## src/rtl/piezo_pkg.sv

```systemverilog
// Shared encodings, scheduler state type and default timing for the piezo scheduler.
// The state encoding equals the active_src encoding so the state register drives the port directly.
package piezo_pkg;

    localparam logic [1:0] SRC_NONE  = 2'd0;
    localparam logic [1:0] SRC_CHIME = 2'd1;
    localparam logic [1:0] SRC_TIMER = 2'd2;
    localparam logic [1:0] SRC_ALARM = 2'd3;

    typedef enum logic [1:0] {
        ST_IDLE  = SRC_NONE,
        ST_CHIME = SRC_CHIME,
        ST_TIMER = SRC_TIMER,
        ST_ALARM = SRC_ALARM
    } state_t;

    localparam int DEF_TRILL_HALF   = 50;
    localparam int DEF_BEEP_PERIOD  = 1000;
    localparam int DEF_BEEP_ON      = 500;
    localparam int DEF_CHIME_PERIOD = 500;
    localparam int DEF_CHIME_ON     = 200;
    localparam int MAX_CHIMES       = 12;

    // A stroke count of 0 or above the maximum means a full hourly chime.
    function automatic logic [3:0] clamp_strokes(input logic [3:0] n);
        if (n == 4'd0 || n > 4'(MAX_CHIMES)) begin
            return 4'(MAX_CHIMES);
        end
        return n;
    endfunction

endpackage

```

## src/rtl/piezo_tone_gen.sv

```systemverilog
// Tone pattern generator: trill, timer beep and chime stroke waveforms.
// Dropping en_i clears every phase counter and silences the output for that cycle.
module piezo_tone_gen
    import piezo_pkg::*;
#(
    parameter int TRILL_HALF   = DEF_TRILL_HALF,
    parameter int BEEP_PERIOD  = DEF_BEEP_PERIOD,
    parameter int BEEP_ON      = DEF_BEEP_ON,
    parameter int CHIME_PERIOD = DEF_CHIME_PERIOD,
    parameter int CHIME_ON     = DEF_CHIME_ON
) (
    input  logic   clk,
    input  logic   rst,
    input  state_t pat_i,
    input  logic   en_i,
    output logic   piezo_o,
    output logic   stroke_end_o
);

    localparam int TW = (TRILL_HALF > 1)   ? $clog2(TRILL_HALF)   : 1;
    localparam int BW = (BEEP_PERIOD > 1)  ? $clog2(BEEP_PERIOD)  : 1;
    localparam int SW = (CHIME_PERIOD > 1) ? $clog2(CHIME_PERIOD) : 1;

    logic [TW-1:0] trill_cnt_q, trill_cnt_d;
    logic          tone_b_q, tone_b_d;
    logic [BW-1:0] beep_cnt_q, beep_cnt_d;
    logic [SW-1:0] stroke_cnt_q, stroke_cnt_d;
    logic          piezo_q, piezo_d;

    always_comb begin
        trill_cnt_d  = '0;
        tone_b_d     = 1'b0;
        beep_cnt_d   = '0;
        stroke_cnt_d = '0;
        piezo_d      = 1'b0;
        if (en_i) begin
            case (pat_i)
                ST_ALARM: begin
                    tone_b_d    = tone_b_q;
                    trill_cnt_d = trill_cnt_q + 1'b1;
                    // Tone B halves the toggle rate by toggling only on even phase counts.
                    piezo_d = (!tone_b_q || !trill_cnt_q[0]) ? ~piezo_q : piezo_q;
                    if (trill_cnt_q == TW'(TRILL_HALF - 1)) begin
                        trill_cnt_d = '0;
                        tone_b_d    = ~tone_b_q;
                    end
                end
                ST_TIMER: begin
                    beep_cnt_d = (beep_cnt_q == BW'(BEEP_PERIOD - 1)) ? '0 : beep_cnt_q + 1'b1;
                    piezo_d    = (beep_cnt_q < BW'(BEEP_ON)) ? ~piezo_q : 1'b0;
                end
                ST_CHIME: begin
                    stroke_cnt_d = (stroke_cnt_q == SW'(CHIME_PERIOD - 1)) ? '0 : stroke_cnt_q + 1'b1;
                    piezo_d      = (stroke_cnt_q < SW'(CHIME_ON)) ? ~piezo_q : 1'b0;
                end
                default: ;
            endcase
        end
    end

    always_ff @(posedge clk) begin
        if (!rst) begin
            trill_cnt_q  <= '0;
            tone_b_q     <= 1'b0;
            beep_cnt_q   <= '0;
            stroke_cnt_q <= '0;
            piezo_q      <= 1'b0;
        end else begin
            trill_cnt_q  <= trill_cnt_d;
            tone_b_q     <= tone_b_d;
            beep_cnt_q   <= beep_cnt_d;
            stroke_cnt_q <= stroke_cnt_d;
            piezo_q      <= piezo_d;
        end
    end

    assign piezo_o      = piezo_q;
    assign stroke_end_o = (stroke_cnt_q == SW'(CHIME_PERIOD - 1));

endmodule

```

## src/rtl/piezo_sched.sv

```systemverilog
// Fixed-priority piezo owner (ALARM > TIMER > CHIME) with per-source mute
// and suspend/resume bookkeeping for the hourly chime.
module piezo_sched
    import piezo_pkg::*;
#(
    parameter int TRILL_HALF   = DEF_TRILL_HALF,
    parameter int BEEP_PERIOD  = DEF_BEEP_PERIOD,
    parameter int BEEP_ON      = DEF_BEEP_ON,
    parameter int CHIME_PERIOD = DEF_CHIME_PERIOD,
    parameter int CHIME_ON     = DEF_CHIME_ON
) (
    input  logic       clk,
    input  logic       rst,
    input  logic       alarm_req,
    input  logic       timer_req,
    input  logic       chime_start,
    input  logic [3:0] chime_count,
    input  logic       mute_p,
    output logic       piezo,
    output logic [1:0] active_src,
    output logic       busy,
    output logic       chime_done
);

    state_t     state_q, state_d;
    logic       alarm_mute_q, alarm_mute_d;
    logic       timer_mute_q, timer_mute_d;
    logic       chime_pend_q, chime_pend_d;
    logic [3:0] strokes_q, strokes_d;
    logic       chime_done_q, chime_done_d;
    logic       chime_restart;
    logic       tone_en;
    logic       stroke_end_raw;
    logic       stroke_end;

    assign stroke_end = (state_q == ST_CHIME) && stroke_end_raw;

    // Next-state uses the already-updated flags so a mute or a finished chime
    // takes effect on the same edge rather than one cycle later.
    always_comb begin
        alarm_mute_d  = alarm_req & (alarm_mute_q | (mute_p & (state_q == ST_ALARM)));
        timer_mute_d  = timer_req & (timer_mute_q | (mute_p & (state_q == ST_TIMER)));
        chime_pend_d  = chime_pend_q;
        strokes_d     = strokes_q;
        chime_done_d  = 1'b0;
        chime_restart = 1'b0;

        if (chime_start) begin
            chime_pend_d  = 1'b1;
            strokes_d     = clamp_strokes(chime_count);
            chime_restart = (state_q == ST_CHIME);
        end else if (mute_p && state_q == ST_CHIME) begin
            chime_pend_d = 1'b0;
        end else if (stroke_end) begin
            if (strokes_q <= 4'd1) begin
                chime_pend_d = 1'b0;
                strokes_d    = 4'd0;
                chime_done_d = 1'b1;
            end else begin
                strokes_d = strokes_q - 4'd1;
            end
        end

        if (alarm_req && !alarm_mute_d) begin
            state_d = ST_ALARM;
        end else if (timer_req && !timer_mute_d) begin
            state_d = ST_TIMER;
        end else if (chime_pend_d) begin
            state_d = ST_CHIME;
        end else begin
            state_d = ST_IDLE;
        end

        tone_en = (state_d == state_q) && !chime_restart;
    end

    always_ff @(posedge clk) begin
        if (!rst) begin
            state_q      <= ST_IDLE;
            alarm_mute_q <= 1'b0;
            timer_mute_q <= 1'b0;
            chime_pend_q <= 1'b0;
            strokes_q    <= 4'd0;
            chime_done_q <= 1'b0;
        end else begin
            state_q      <= state_d;
            alarm_mute_q <= alarm_mute_d;
            timer_mute_q <= timer_mute_d;
            chime_pend_q <= chime_pend_d;
            strokes_q    <= strokes_d;
            chime_done_q <= chime_done_d;
        end
    end

    piezo_tone_gen #(
        .TRILL_HALF  (TRILL_HALF),
        .BEEP_PERIOD (BEEP_PERIOD),
        .BEEP_ON     (BEEP_ON),
        .CHIME_PERIOD(CHIME_PERIOD),
        .CHIME_ON    (CHIME_ON)
    ) u_tone (
        .clk         (clk),
        .rst         (rst),
        .pat_i       (state_d),
        .en_i        (tone_en),
        .piezo_o     (piezo),
        .stroke_end_o(stroke_end_raw)
    );

    assign active_src = state_q;
    assign busy       = (state_q != ST_IDLE);
    assign chime_done = chime_done_q;

endmodule

```

## config.mk

```make
export PLATFORM = ihp-sg13g2
export DESIGN_NAME = piezo_sched
export DESIGN_NICKNAME = d
export VERILOG_FILES = /design/src/rtl/piezo_pkg.sv /design/src/rtl/piezo_tone_gen.sv /design/src/rtl/piezo_sched.sv
export SDC_FILE = /design/constraint.sdc
export NUM_CORES = 1
export LEC_CHECK = 0
export BUFFER_PORTS_ARGS = -buffer_cell sg13g2_buf_4
export CAP_MARGIN = 20
export CORE_MARGIN = 17
export CORE_UTILIZATION = 60
export CTS_BUF_LIST = sg13g2_buf_4
export DETAILED_ROUTE_END_ITERATION = 10
export GPL_TIMING_DRIVEN = 0
export PLACE_DENSITY_LB_ADDON = 0.25
export SYNTH_ARGS = -nofsm -noshare
export SYNTH_HDL_FRONTEND = slang
export SYNTH_SLANG_ARGS = --single-unit
```

## constraint.sdc

```tcl
create_clock -name clk -period 1.15 [get_ports clk]
set_input_delay 0.23 -clock clk [delete_from_list [all_inputs] [get_ports clk]]
set_output_delay 0.23 -clock clk [all_outputs]
set_load 0.05 [all_outputs]
```

======== Word-level counts from Yosys, hierarchy flattened ========
Cells that the tools add are included.
cells by class
  equal/unequal tests ..................... 12
  bitwise operators ....................... 14
  reduce and logical (&&, ||, !) cells .... 22
  magnitude comparators ................... 4
  add/subtract/negate cells ............... 4
  muxes and demuxes ....................... 21
operators by type and width
  cell                     count
  $mux W4                  6
  $reduce_or A4 Y1         4
  $mux W1                  12
  $add A10 B1 Y10 const B  1
  $eq A10 B10 Y1 const B   1
  $lt A10 B9 Y1 const B    1
  $add A9 B1 Y9 const B    1
  $eq A9 B9 Y1 const B     1
  $lt A9 B8 Y1 const B     1
  $eq A2 B2 Y1 const B     4
  $not A1 Y1               8
  $add A6 B1 Y6 const B    1
  $eq A6 B6 Y1 const B     1
  $logic_and A1 B1 Y1      5
  $logic_not A1 Y1         5
  $and A1 B1 Y1            4
  $eq A2 B1 Y1 const B     2
  $gt A4 B4 Y1 const B     1
  $le A4 B1 Y1 const B     1
  $logic_not A4 Y1         1
  $mux W2                  2
  $reduce_and A2 Y1        2
  $reduce_bool A2 Y1       2
  $sub A4 B1 Y4 const B    1
  other kinds (7)          9
word-level totals
  input bits .............................. 10
  word-level logic and storage cells ...... 88
  output and inout bits ................... 5
  bits in registers ....................... 37

======== Depth between registers and ports, before layout ========
Gate-level depths: netlist of the first run.
  depth after elaboration ................. 12
  depth in mapped cells ................... 7
  gate-level depth less buffers ........... 5

======== Hierarchy ========
A second synthesis of the first run with hierarchy kept.
second synthesis, totals
  cell total of the unflattened synthesis .. 215
  area total of the unflattened synthesis .. 3,574.3 um^2
modules (own cells, without submodules)
  module          cells an instance  instances  area each (um^2)  sequential area each (um^2)
  piezo_tone_gen  135                1          2,404.1           1,322.7
  piezo_sched     80                 1          1,170.3           489.9

======== Least setup slack after synthesis of the first run ========
No wires, ideal clock.
  path type ............................... register to register
  from .................................... register state_q[0] (netlist: active_src[0])
  to ...................................... register u_tone.beep_cnt_q[8]
  stages on the path, launching flop included .. 8
  clock period less this slack ............ 1.250 ns
  path slack .............................. -0.100 ns
  data required time ...................... 1.030 ns
  library setup time ...................... 0.120 ns
  data arrival time ....................... 1.130 ns
  path buffers ............................ 3
  cell sequence ........................... dfrbpq_1 buf_8 nand3_1 and2_1 buf_4 or4_1 buf_8 nor2_2
between the ends
  cells in the longest elaborated chain, start to end .. 12
  elaborated cells between the ends (all ways) .. 29
  classes of those cells .................. eq/ne: 5; mux: 7; bitwise: 8; reduce/logical: 9
RTL lines
  element                                                      line                                  source
  start, declared                                              piezo_sched.sv:25                     state_t state_q, state_d;
  start signal, assigned                                       piezo_sched.sv:86                     state_q <= state_d;
  $eq A2 B1 Y1 / $eq A2 B2 Y1 (equally long branches)          -
  $logic_and A1 B1 Y1 / $and A1 B1 Y1 (equally long branches)  piezo_sched.sv:36, piezo_sched.sv:42
  $mux W1 / $or A1 B1 Y1 (equally long branches)               piezo_sched.sv:54, piezo_sched.sv:42
  $mux W1 / $and A1 B1 Y1 (equally long branches)              piezo_sched.sv:52, piezo_sched.sv:42
  $mux W1 / $logic_not A1 Y1 (equally long branches)           piezo_sched.sv:48, piezo_sched.sv:66
  $mux W1 / $logic_and A1 B1 Y1 (equally long branches)        piezo_sched.sv:68, piezo_sched.sv:66
  $mux W2                                                      piezo_sched.sv:66                     end else if (timer_req && !timer_mute_d) begin
  $mux W2                                                      piezo_sched.sv:64                     if (alarm_req && !alarm_mute_d) begin
  $eq A2 B2 Y1                                                 piezo_sched.sv:74                     tone_en = (state_d == state_q) && !chime_restart;
  $logic_and A1 B1 Y1                                          piezo_sched.sv:74
  $not A1 Y1 (no line)                                         -
  $reduce_or A4 Y1 (no line) (*)                               -
  end signal, assigned                                         piezo_tone_gen.sv:71                  beep_cnt_q <= beep_cnt_d;
  end, declared                                                piezo_tone_gen.sv:26                  logic [BW-1:0] beep_cnt_q, beep_cnt_d;
Mark *: on every way between the ends. The rest lies on a longest branch, timed or not.
A chain may end at the register's enable or synchronous reset.

======== Final worst setup path of the first run ========
  from .................................... register u_tone.stroke_cnt_q[7]
  to ...................................... register strokes_q[1]
between the ends
  cells in the longest elaborated chain, start to end .. 4
RTL lines
  element                       line                  source
  start, declared               piezo_tone_gen.sv:27  logic [SW-1:0] stroke_cnt_q, stroke_cnt_d;
  start signal, assigned        piezo_tone_gen.sv:72  stroke_cnt_q <= stroke_cnt_d;
  $eq A9 B9 Y1                  piezo_tone_gen.sv:78  assign stroke_end_o = (stroke_cnt_q == SW'(CHIME_PERIOD - 1));
  $logic_and A1 B1 Y1           piezo_sched.sv:36     assign stroke_end = (state_q == ST_CHIME) && stroke_end_raw;
  $reduce_bool A2 Y1 (no line)  -
  $reduce_and A2 Y1 (no line)   -
  end signal, assigned          piezo_sched.sv:90     strokes_q <= strokes_d;
  end, declared                 piezo_sched.sv:29     logic [3:0] strokes_q, strokes_d;
Every way passes these cells.

==> results.toml, run 1 <==
[status]
status = "finished clean"

[synth]
ys_seq_elements = 37
postSynthAreaPerCell_um2 = 16.7
synthCells = 215
synth.distinct_cells = 31
synth_flop_cell = "dfrbpq_1"
synth_top_area_share_pct = 50.4
ys_seq_area_share_pct = 50.4
synth_area_mm2 = 0.00360
yosysWarnings = 1
yosysTopAreaCell = "dfrbpq_1"
synthTopCellsByArea = "dfrbpq_1 50%, xor2_1 5.6%, nor2_1 5.0%, xnor2_1 3.6%, nand2_1 3.4%"

[hold_path]
holdPathStages = 3
min_to = "alarm_mute_q"
hold_class = "primary input to register"
worstHoldStart = "alarm_req"

[detailed_routing]
wl_metal2_um = 3060
drc_errors = 0
drt-initial-drc-count = 142
ant_nets = 0
wl_metal4_um = 334
drt_wl_total_um = 5680
vias = 1697
firstDrtPassIters = 4
routed-wl-metal3_um = 2240
avgRoutedWirePerCell_um = 18.3
vias_per_cell = 5.46

[clock_tree]
htree_levels = 3
cts_made_buffers = 9
cts.path.max_buffers = 2
cts_tree = "built"
clkSinkCount = 37
cts-hold-fix-buffers = 0
clock_latency_ns = 0.22
cts_root_buf = "buf_4"
clkTransAtPathRegs_ns = 0.05

[floorplan]
core.rowCount = 19
initial_utilization_pct = 65.2
tap_cells = 0
core_mm2 = 0.00552
fp.dieW_um = 111
die_area_mm2 = 0.0124
ios = 15
fp.dieH_um = 111

[placement]
gp_congestion = 0.438
dpl_cell_area_mm2 = 0.00410
hpwl_um = 3910
post-place-ws_ns = -0.487
numPortBuffers = 14

[layout]
final_layout_size_suffix_gt1_share_pct = 18.0
area_growth_pct = 26.1
final_cell_mix = "37 x tiehi, 31 x dfrbpq_1, 26 x buf_1"
layout_commonest_cell = "tiehi"
fin_nets = 316
final_area_mm2 = 0.00454
antennaDiodeCount = 0

[run]
cap_violations = 0

[global_route]
grt_max_degree = 9
grtUsageTotal_pct = 6.74
grt_pass1_vias = 1696
antenna_found_initial = 0
grt_pass1_wl_um = 9370
grt_overflow = 0

[timing]
clock_skew_ns = 0.00820
period_needed_ns = 1.14
tightest_slew_ns = 0.246
setup_viol = 0
post-route-period-util_pct = 99.0
maxSlewHeadroom_pct = 90.2
hold_viol = 0
drv_fanout = 0
tns_ns = 0
fin_ws_ns = 0.0120
fmax_ghz = 0.879
rsz0062_at_grt = "yes"
finalMaxSlewViolations = 0

[worst_setup_path]
endpoint_kind = "register"
cp_slowest_stage_delay_ns = 0.29
r2r_cells = 5
worst_ep_required_time_ns = 1.24
slowest_stage = "or4_1"
path_max_fanout = 4
ff2ff_setup_slack_ns = 0.01
worstSetupPathType = "register to register"
crit_path_start_kind = "register"
arrival_ns = 1.23
crit_chain = "nand4_1 > or4_1 > nor4_1 > a21oi_1 > o21ai_1"
timing.rr.end = "strokes_q[1]"
r2r_start = "u_tone.stroke_cnt_q[7]"

[power_and_ir_drop]
vdd_drop_max_uv = 6380
p_leak_nw = 86.4
powerDensity_mw_per_mm2 = 569
[area by class of cell]
cell class | count | area (µm²)
buffer | 2 | 32.7
clock buffer | 9 | 131
clock inverter | 7 | 38.1
fill | 223 | 980
inverter | 11 | 59.9
multi-input combinational | 162 | 1670
sequential | 37 | 1820
tie | 37 | 269
timing repair buffer | 46 | 512
[Yosys cell counts (all sizes together) (6+ instances only)]
| master | number |
|---|---|
| dfrbpq | 37 |
| nor2 | 35 |
| nand2 | 17 |
| xor2 | 14 |
| a21oi | 13 |
| inv | 11 |
| o21ai | 10 |
| nand3 | 9 |
| xnor2 | 9 |
| nand2b | 7 |
| nand4 | 7 |
| and2 | 6 |
| nor3 | 6 |
[metal layers]
layer   track usage [%]  share of wire (%)  up-vias
Metal5                0               0.70        -
Metal4            0.194                5.9        7
Metal3             9.84                 40       63
Metal2             18.0                 54      721
Metal1                -                  -      906
[registers in the layout (all words and copies together) (netlist names)]
register	cells
chime_pend_q	1
u_tone.stroke_cnt_q	9
u_tone.trill_cnt_q	6
timer_mute_q	1
u_tone.piezo_o	1
alarm_mute_q	1
u_tone.tone_b_q	1
strokes_q	4
u_tone.beep_cnt_q	10
chime_done	1
active_src	2
[where the power goes]
group	internal (mW)	switching, mW
sequential	1.76	0.0141
combinational	0.0816	0.108
clock	0.305	0.311
total	2.15	0.433
[through the flow]
stage / power [mW] / hold WS [ns] / util, % / instances
6_report: 2.58 / 0.165 / 82.2 / 311
3_5_place_dp: 1.96 / 0.283 / 74.2 / 269
3_3_place_gp: 1.96 / 0.275 / 73.7 / 265
5_1_grt: 2.68 / 0.146 / 82.2 / 311
2_1_floorplan: 1.90 / 0.265 / - / 251
4_1_cts: 2.59 / 0.153 / 80.3 / 297
[critical path, delay by kind of cell (launching register included)]
kind	cells	cell delay, ns
AOI/OAI and AO/OA	2	0.16
DFF	1	0.21
and+or+nand+nor	3	0.64
[worst max path at each step]
stage	to	from	cells after the start	slack, ns
after CTS	u_tone.piezo_o	active_src[0]	8	-0.0002
final	strokes_q[1]	u_tone.stroke_cnt_q[7]	5	0.01
after global routing	u_tone.piezo_o	active_src[1]	7	-0.07
after floorplan	u_tone.beep_cnt_q[8]	active_src[0]	7	0.004
after detailed placement	u_tone.beep_cnt_q[1]	active_src[0]	10	-0.49
after global placement	active_src[0]	u_tone.stroke_cnt_q[4]	5	-0.03
[cell families (layout without fill, tap and decap cells)]
group	count (synthesis)	count (layout)	share of synthesized area, %
AOI/OAI and AO/OA	29	29	7.86
xor gates and xnor gates	23	23	9.28
buffers and inverters	15	75	3.63
DFF	37	37	50.4
muxes	1	1	0.504
other	1	37	0.202
and+or+nand+nor	109	109	28.1
[timing repair]
item,4_1_cts,5_1_grt
endpoints found under the setup margin,33,29
setup buffers,14,16
resized for setup,17,10
pin swaps,8,13
No activity file was read; power rests on OpenSTA's default activity.
==> run 2, diff against run 1 <==
--- a/config.mk
+++ b/config.mk
@@ -9,7 +9,7 @@
 export CAP_MARGIN = 20
 export CORE_MARGIN = 17
 export CORE_UTILIZATION = 60
-export CTS_BUF_LIST = sg13g2_buf_4
+export CTS_BUF_LIST = sg13g2_buf_8
 export DETAILED_ROUTE_END_ITERATION = 10
 export GPL_TIMING_DRIVEN = 0
 export PLACE_DENSITY_LB_ADDON = 0.25
==> constraint.sdc (replaced) <==
create_clock -name clk -period 1.3 [get_ports clk]
set_input_delay 0.26 -clock clk [delete_from_list [all_inputs] [get_ports clk]]
set_output_delay 0.26 -clock clk [all_outputs]
set_load 0.05 [all_outputs]
==> run 2 against run 1 <==
Register-to-register slack gained 0.06 ns. Wire length is 3.8% lower. Hold slack improved by 0.078 ns. Clock power is 33% higher. Clock skew decreased by 0.0061 ns. Non-clock buffer count down 23. Total power decreased by 1.1%. Design area down 2.9%. Critical path type unchanged. Largest power group unchanged. Highest routed layer is now Metal4.
==> results.toml, run 2 (synthesis gave the netlist of run 1 again) <==
[status]
status = "finished clean"

[layout]
final_layout_size_suffix_gt1_share_pct = 15.8
stdcell_count = 284
fin_nets = 293
regMostFlops = "u_tone.beep_cnt_q"
largest_reg_flops = 10
final_util_pct = 79.9
top_regs = "u_tone.beep_cnt_q (10), u_tone.stroke_cnt_q (9), u_tone.trill_cnt_q (6)"
multi_input_area_mm2 = 0.00165
final_area_mm2 = 0.00441
fillers = 202
area_growth_pct = 22.4
antennaDiodeCount = 0
seq_area_mm2 = 0.00181
layout_commonest_cell = "tiehi"
final_cell_mix = "37 x tiehi, 36 x dfrbpq_1, 25 x nor2_1"

[clock_tree]
clock_latency_ns = 0.17
cts_root_buf = "buf_8"
clkTransAtPathRegs_ns = 0.03
cts.path.max_buffers = 2
cts_made_buffers = 9
htree_levels = 3
clkSinkCount = 37
cts_tree = "built"

[timing]
tns_ns = 0
fmax_ghz = 0.817
post-route-period-util_pct = 94.1
hold_viol = 0
setup_viol = 0
tightest_slew_ns = 0.247
finalMaxSlewViolations = 0
drv_fanout = 0
whs_ns = 0.243
fin_ws_ns = 0.0763
clock_skew_ns = 0.00207
period_needed_ns = 1.22
maxSlewHeadroom_pct = 90.1

[global_route]
grtUsagemetal3_pct = 9.95
grt_max_degree = 9
grt-busiest-layer = "Metal2"
antenna_found_initial = 0
grt_pass1_vias = 1641
grtUsageTotal_pct = 6.71
metal2_usage_pct = 17.7
grtUsagemetal4_pct = 0.194
grt_overflow = 0
grt_pass1_wl_um = 9210

[detailed_routing]
wl_metal4_um = 151
ant_nets = 0
drc_errors = 0
drt_wl_total_um = 5460
drt-initial-drc-count = 114
vias = 1572
firstDrtPassIters = 4
wl_metal2_um = 3070
vias_per_cell = 5.54
routed-wl-metal3_um = 2250
avgRoutedWirePerCell_um = 19.2

[floorplan]
initial_utilization_pct = 65.2
core_mm2 = 0.00552
ios = 15
tap_cells = 0
core.rowCount = 19
die_area_mm2 = 0.0124
fp.dieW_um = 111
fp.dieH_um = 111

[placement]
numPortBuffers = 14
post-place-ws_ns = -0.367
gp_congestion = 0.438
hpwl_um = 3860
placedCellCount = 269
dpl_cell_area_mm2 = 0.00409

[worst_setup_path]
endpoint_kind = "register"
crit_chain = "buf_8 > nand3_1 > and2_1 > buf_4 > buf_8 > or4_1 > buf_8 > buf_1 > nor2_2"
slowest_stage = "or4_1"
crit_top_cell = "buf_8"
path_max_fanout = 8
worstSetupPathType = "register to register"
worst_ep_required_time_ns = 1.35
cp_slowest_stage_delay_ns = 0.23
crit_path_start_kind = "register"
critical-path-top-delay-family = "simple AND/OR/NAND/NOR gates"
critical_path_buf_inv_count = 5
arrival_ns = 1.28

[power_and_ir_drop]
powerDensity_mw_per_mm2 = 580
p_total_mw = 2.55
vdd_drop_max_uv = 7580
p_leak_nw = 101

[run]
cap_violations = 0

[hold_path]
hold_class = "primary input to register"
[run 2: cell types whose count changed in the layout (fill, tap and decap cells not counted), sizes merged]
cell,before,now
buf,57,34
inv,18,14
[run 2: power by group]
part | internal [mW] | switching, mW
clock network | 0.514 | 0.303
logic | 0.0692 | 0.0915
registers | 1.56 | 0.0124
[run 2: final cells by class]
| class | instances | area share, % |
|---|---|---|
| Multi-Input combinational cell | 162 | 37.5 |
| Clock buffer | 9 | 4.82 |
| Clock inverter | 3 | 0.371 |
| Inverter | 11 | 1.36 |
| Buffer | 3 | 1.07 |
| Timing Repair Buffer | 22 | 7.58 |
| Sequential cell | 37 | 41.2 |
| Tie cell | 37 | 6.10 |
[run 2: repair_timing]
action / in CTS / in global routing
pin swaps: 2 / 3
hold buffers: 0 / 0
setup buffers: 1 / 3
endpoints found under the setup margin: 20 / 19
gates resized for setup: 9 / 4
[run 2: routing by layer]
metal | part of all wire, % | vias up
Metal5 | 0 | -
Metal4 | 2.8 | 0
Metal3 | 41 | 41
Metal2 | 56 | 670
Metal1 | - | 861
[run 2: tightest hold or removal path, delay by kind of cell]
family                 cells  cell delay, ns
AOI/OAI and AO/OA          1            0.03
buffers and inverters      1            0.06
and+or+nand+nor            1            0.03
[run 2: path summary, 6_finish.rpt]
| path | startpoint | end | slack [ns] | cells past startpoint |
|---|---|---|---|---|
| max | active_src[0] | u_tone.beep_cnt_q[9] | 0.08 | 9 |
| max reg2reg | active_src[0] | u_tone.beep_cnt_q[9] | 0.08 | 9 |
| min reg2reg | timer_mute_q | timer_mute_q | 0.29 | 2 |
| min | timer_req | timer_mute_q | 0.24 | 3 |
==> run 3, diff against run 2 <==
--- a/config.mk
+++ b/config.mk
@@ -9,7 +9,7 @@
 export CAP_MARGIN = 20
 export CORE_MARGIN = 17
 export CORE_UTILIZATION = 60
-export CTS_BUF_LIST = sg13g2_buf_8
+export CTS_BUF_LIST = sg13g2_buf_4 sg13g2_buf_8
 export DETAILED_ROUTE_END_ITERATION = 10
 export GPL_TIMING_DRIVEN = 0
 export PLACE_DENSITY_LB_ADDON = 0.25
==> run 3 against run 2 <==
First-iteration DRC count fell by 39%. Design area fell by 1.6%. Critical endpoint is now u_tone.piezo_o. Utilization fell by 1.3 points. Register-to-register slack barely moved. Critical path depth fell by 4. Worst setup slack improved by 0.015 ns. Combinational power barely moved.
==> results.toml, run 3 (synthesis gave the netlist of run 1 again) <==
[status]
status = "finished clean"

[floorplan]
die_area_mm2 = 0.0124
core.rowCount = 19
core_mm2 = 0.00552
tap_cells = 0
fp.dieH_um = 111
ios = 15
initial_utilization_pct = 65.2
fp.dieW_um = 111

[worst_setup_path]
endpoint_kind = "register"
critical-path-top-delay-family = "compound AO/OA/AOI/OAI gates"
crit_chain = "nand4_1 > nor4_2 > a21oi_2 > o21ai_1 > a221oi_1"
path_max_fanout = 7
slowest_stage = "dfrbpq_1"
worst_ep_required_time_ns = 1.39
crit_path_start_kind = "register"
cp_slowest_stage_delay_ns = 0.25
worstSetupPathType = "register to register"
critical_path_buf_inv_count = 0
arrival_ns = 1.30

[global_route]
grt_max_degree = 9
antenna_found_initial = 0
grt_overflow = 0
grt_pass1_wl_um = 8730
grt_pass1_vias = 1603
grtUsageTotal_pct = 6.34

[timing]
post-route-period-util_pct = 93.0
tightest_slew_ns = 0.254
hold_viol = 0
clock_skew_ns = 0.00596
period_needed_ns = 1.21
finalMaxSlewViolations = 0
drv_fanout = 0
tns_ns = 0
fin_ws_ns = 0.0913
setup_viol = 0
whs_ns = 0.187
maxSlewHeadroom_pct = 89.9
rsz0062_at_grt = "no"
fmax_ghz = 0.827

[power_and_ir_drop]
p_comb_share_pct = 7.2
seqPwrFrac_pct = 69.8
clkPwrFrac_pct = 23.1
vdd_drop_max_uv = 5800
switchingPower_uw = 362
p_int_mw = 1.89
powerDensity_mw_per_mm2 = 519
p_sw_share_pct = 16.1
p_leak_nw = 99.6

[detailed_routing]
firstDrtPassIters = 4
ant_nets = 0
vias = 1552
drt-initial-drc-count = 70
avgRoutedWirePerCell_um = 18.4
drc_errors = 0
vias_per_cell = 5.45
drt_wl_total_um = 5250

[clock_tree]
cts.path.max_buffers = 2
cts_made_buffers = 9
cts_tree = "built"
clock_latency_ns = 0.22
cts_root_buf = "buf_4"
clkTransAtPathRegs_ns = 0.04
htree_levels = 3
cts-hold-fix-buffers = 0
clkSinkCount = 37

[placement]
gp_congestion = 0.438
numPortBuffers = 14
hpwl_um = 3860
post-place-ws_ns = -0.367
dpl_cell_area_mm2 = 0.00409

[layout]
final_cell_mix = "37 x tiehi, 36 x dfrbpq_1, 25 x nor2_1"
antennaDiodeCount = 0
regMostFlops = "u_tone.beep_cnt_q"
layout_commonest_cell = "tiehi"
final_area_mm2 = 0.00433
final_layout_size_suffix_gt1_share_pct = 16.5
top_regs = "u_tone.beep_cnt_q (10), u_tone.stroke_cnt_q (9), u_tone.trill_cnt_q (6)"
fin_nets = 294
fillers = 219
largest_reg_flops = 10
area_growth_pct = 20.5

[run]
cap_violations = 0

[hold_path]
hold_class = "primary input to register"
-- run 3: cell types whose count changed in the layout (fill, tap and decap cells not counted) --
| cell | previous run | this run |
|---|---|---|
| and2_1 | 6 | 5 |
| and2_2 | 0 | 1 |
| buf_2 | 2 | 3 |
| buf_4 | 15 | 24 |
| buf_8 | 12 | 3 |
-- run 3: routing by layer --
metal | vias up | routed length (µm) | GRT usage, %
Metal1 | 860 | - | -
Metal2 | 676 | 3030 | 16.5
Metal3 | 16 | 2180 | 9.69
Metal4 | 0 | 39 | 0
Metal5 | - | 0 | 0
-- run 3: cell type report --
type	instances	area, µm²	area share (%)
flip-flops and latches	37	1810	41.9
multi-input cells	162	1650	38.2
repair buffers	23	343	7.91
tie cells	37	269	6.20
clock buffers	9	131	3.01
inverters	11	59.9	1.38
plain buffers	3	47.2	1.09
clock inverters	3	16.3	0.377
-- run 3: worst paths after layout --
check	slack [ns]	from	end	depth (start not counted)
setup / recovery	0.09	u_tone.stroke_cnt_q[4]	u_tone.piezo_o	5
hold / removal	0.19	timer_req	timer_mute_q	3
setup reg to reg	0.09	u_tone.stroke_cnt_q[4]	u_tone.piezo_o	5
hold reg to reg	0.29	timer_mute_q	timer_mute_q	2
-- run 3: repair_timing --
| item | in CTS | in global routing |
|---|---|---|
| endpoints found under the setup margin | 21 | 18 |
| pin swaps | 2 | 4 |
| gates resized for setup | 9 | 6 |
| setup buffers | 1 | 4 |
| cloned | 0 | 0 |
-- run 3: power by group through the flow --
| stage | clock, mW | sequential (mW) | combinational [mW] |
|---|---|---|---|
| 3_3_place_gp | 0 | 1.59 | 0.143 |
| 3_5_place_dp | 0 | 1.59 | 0.147 |
| 6_report | 0.519 | 1.57 | 0.161 |
| 5_1_grt | 0.583 | 1.57 | 0.177 |
| 2_1_floorplan | 0 | 1.60 | 0.0881 |
| 4_1_cts | 0.532 | 1.57 | 0.153 |
-- run 3: through the flow --
step / power [mW] / instances / util, %
2_1_floorplan: 1.68 / 251 / -
3_3_place_gp: 1.73 / 265 / 73.7
3_5_place_dp: 1.74 / 269 / 74.2
4_1_cts: 2.26 / 282 / 77.6
5_1_grt: 2.33 / 285 / 78.6
6_report: 2.25 / 285 / 78.6
-- run 3: worst min-delay path: cells and delay by family --
kind | cells | cell delay, ns
buffers and inverters | 1 | 0.06
AND/OR/NAND/NOR | 1 | 0.03
AO/OA/AOI/OAI | 1 | 0.03
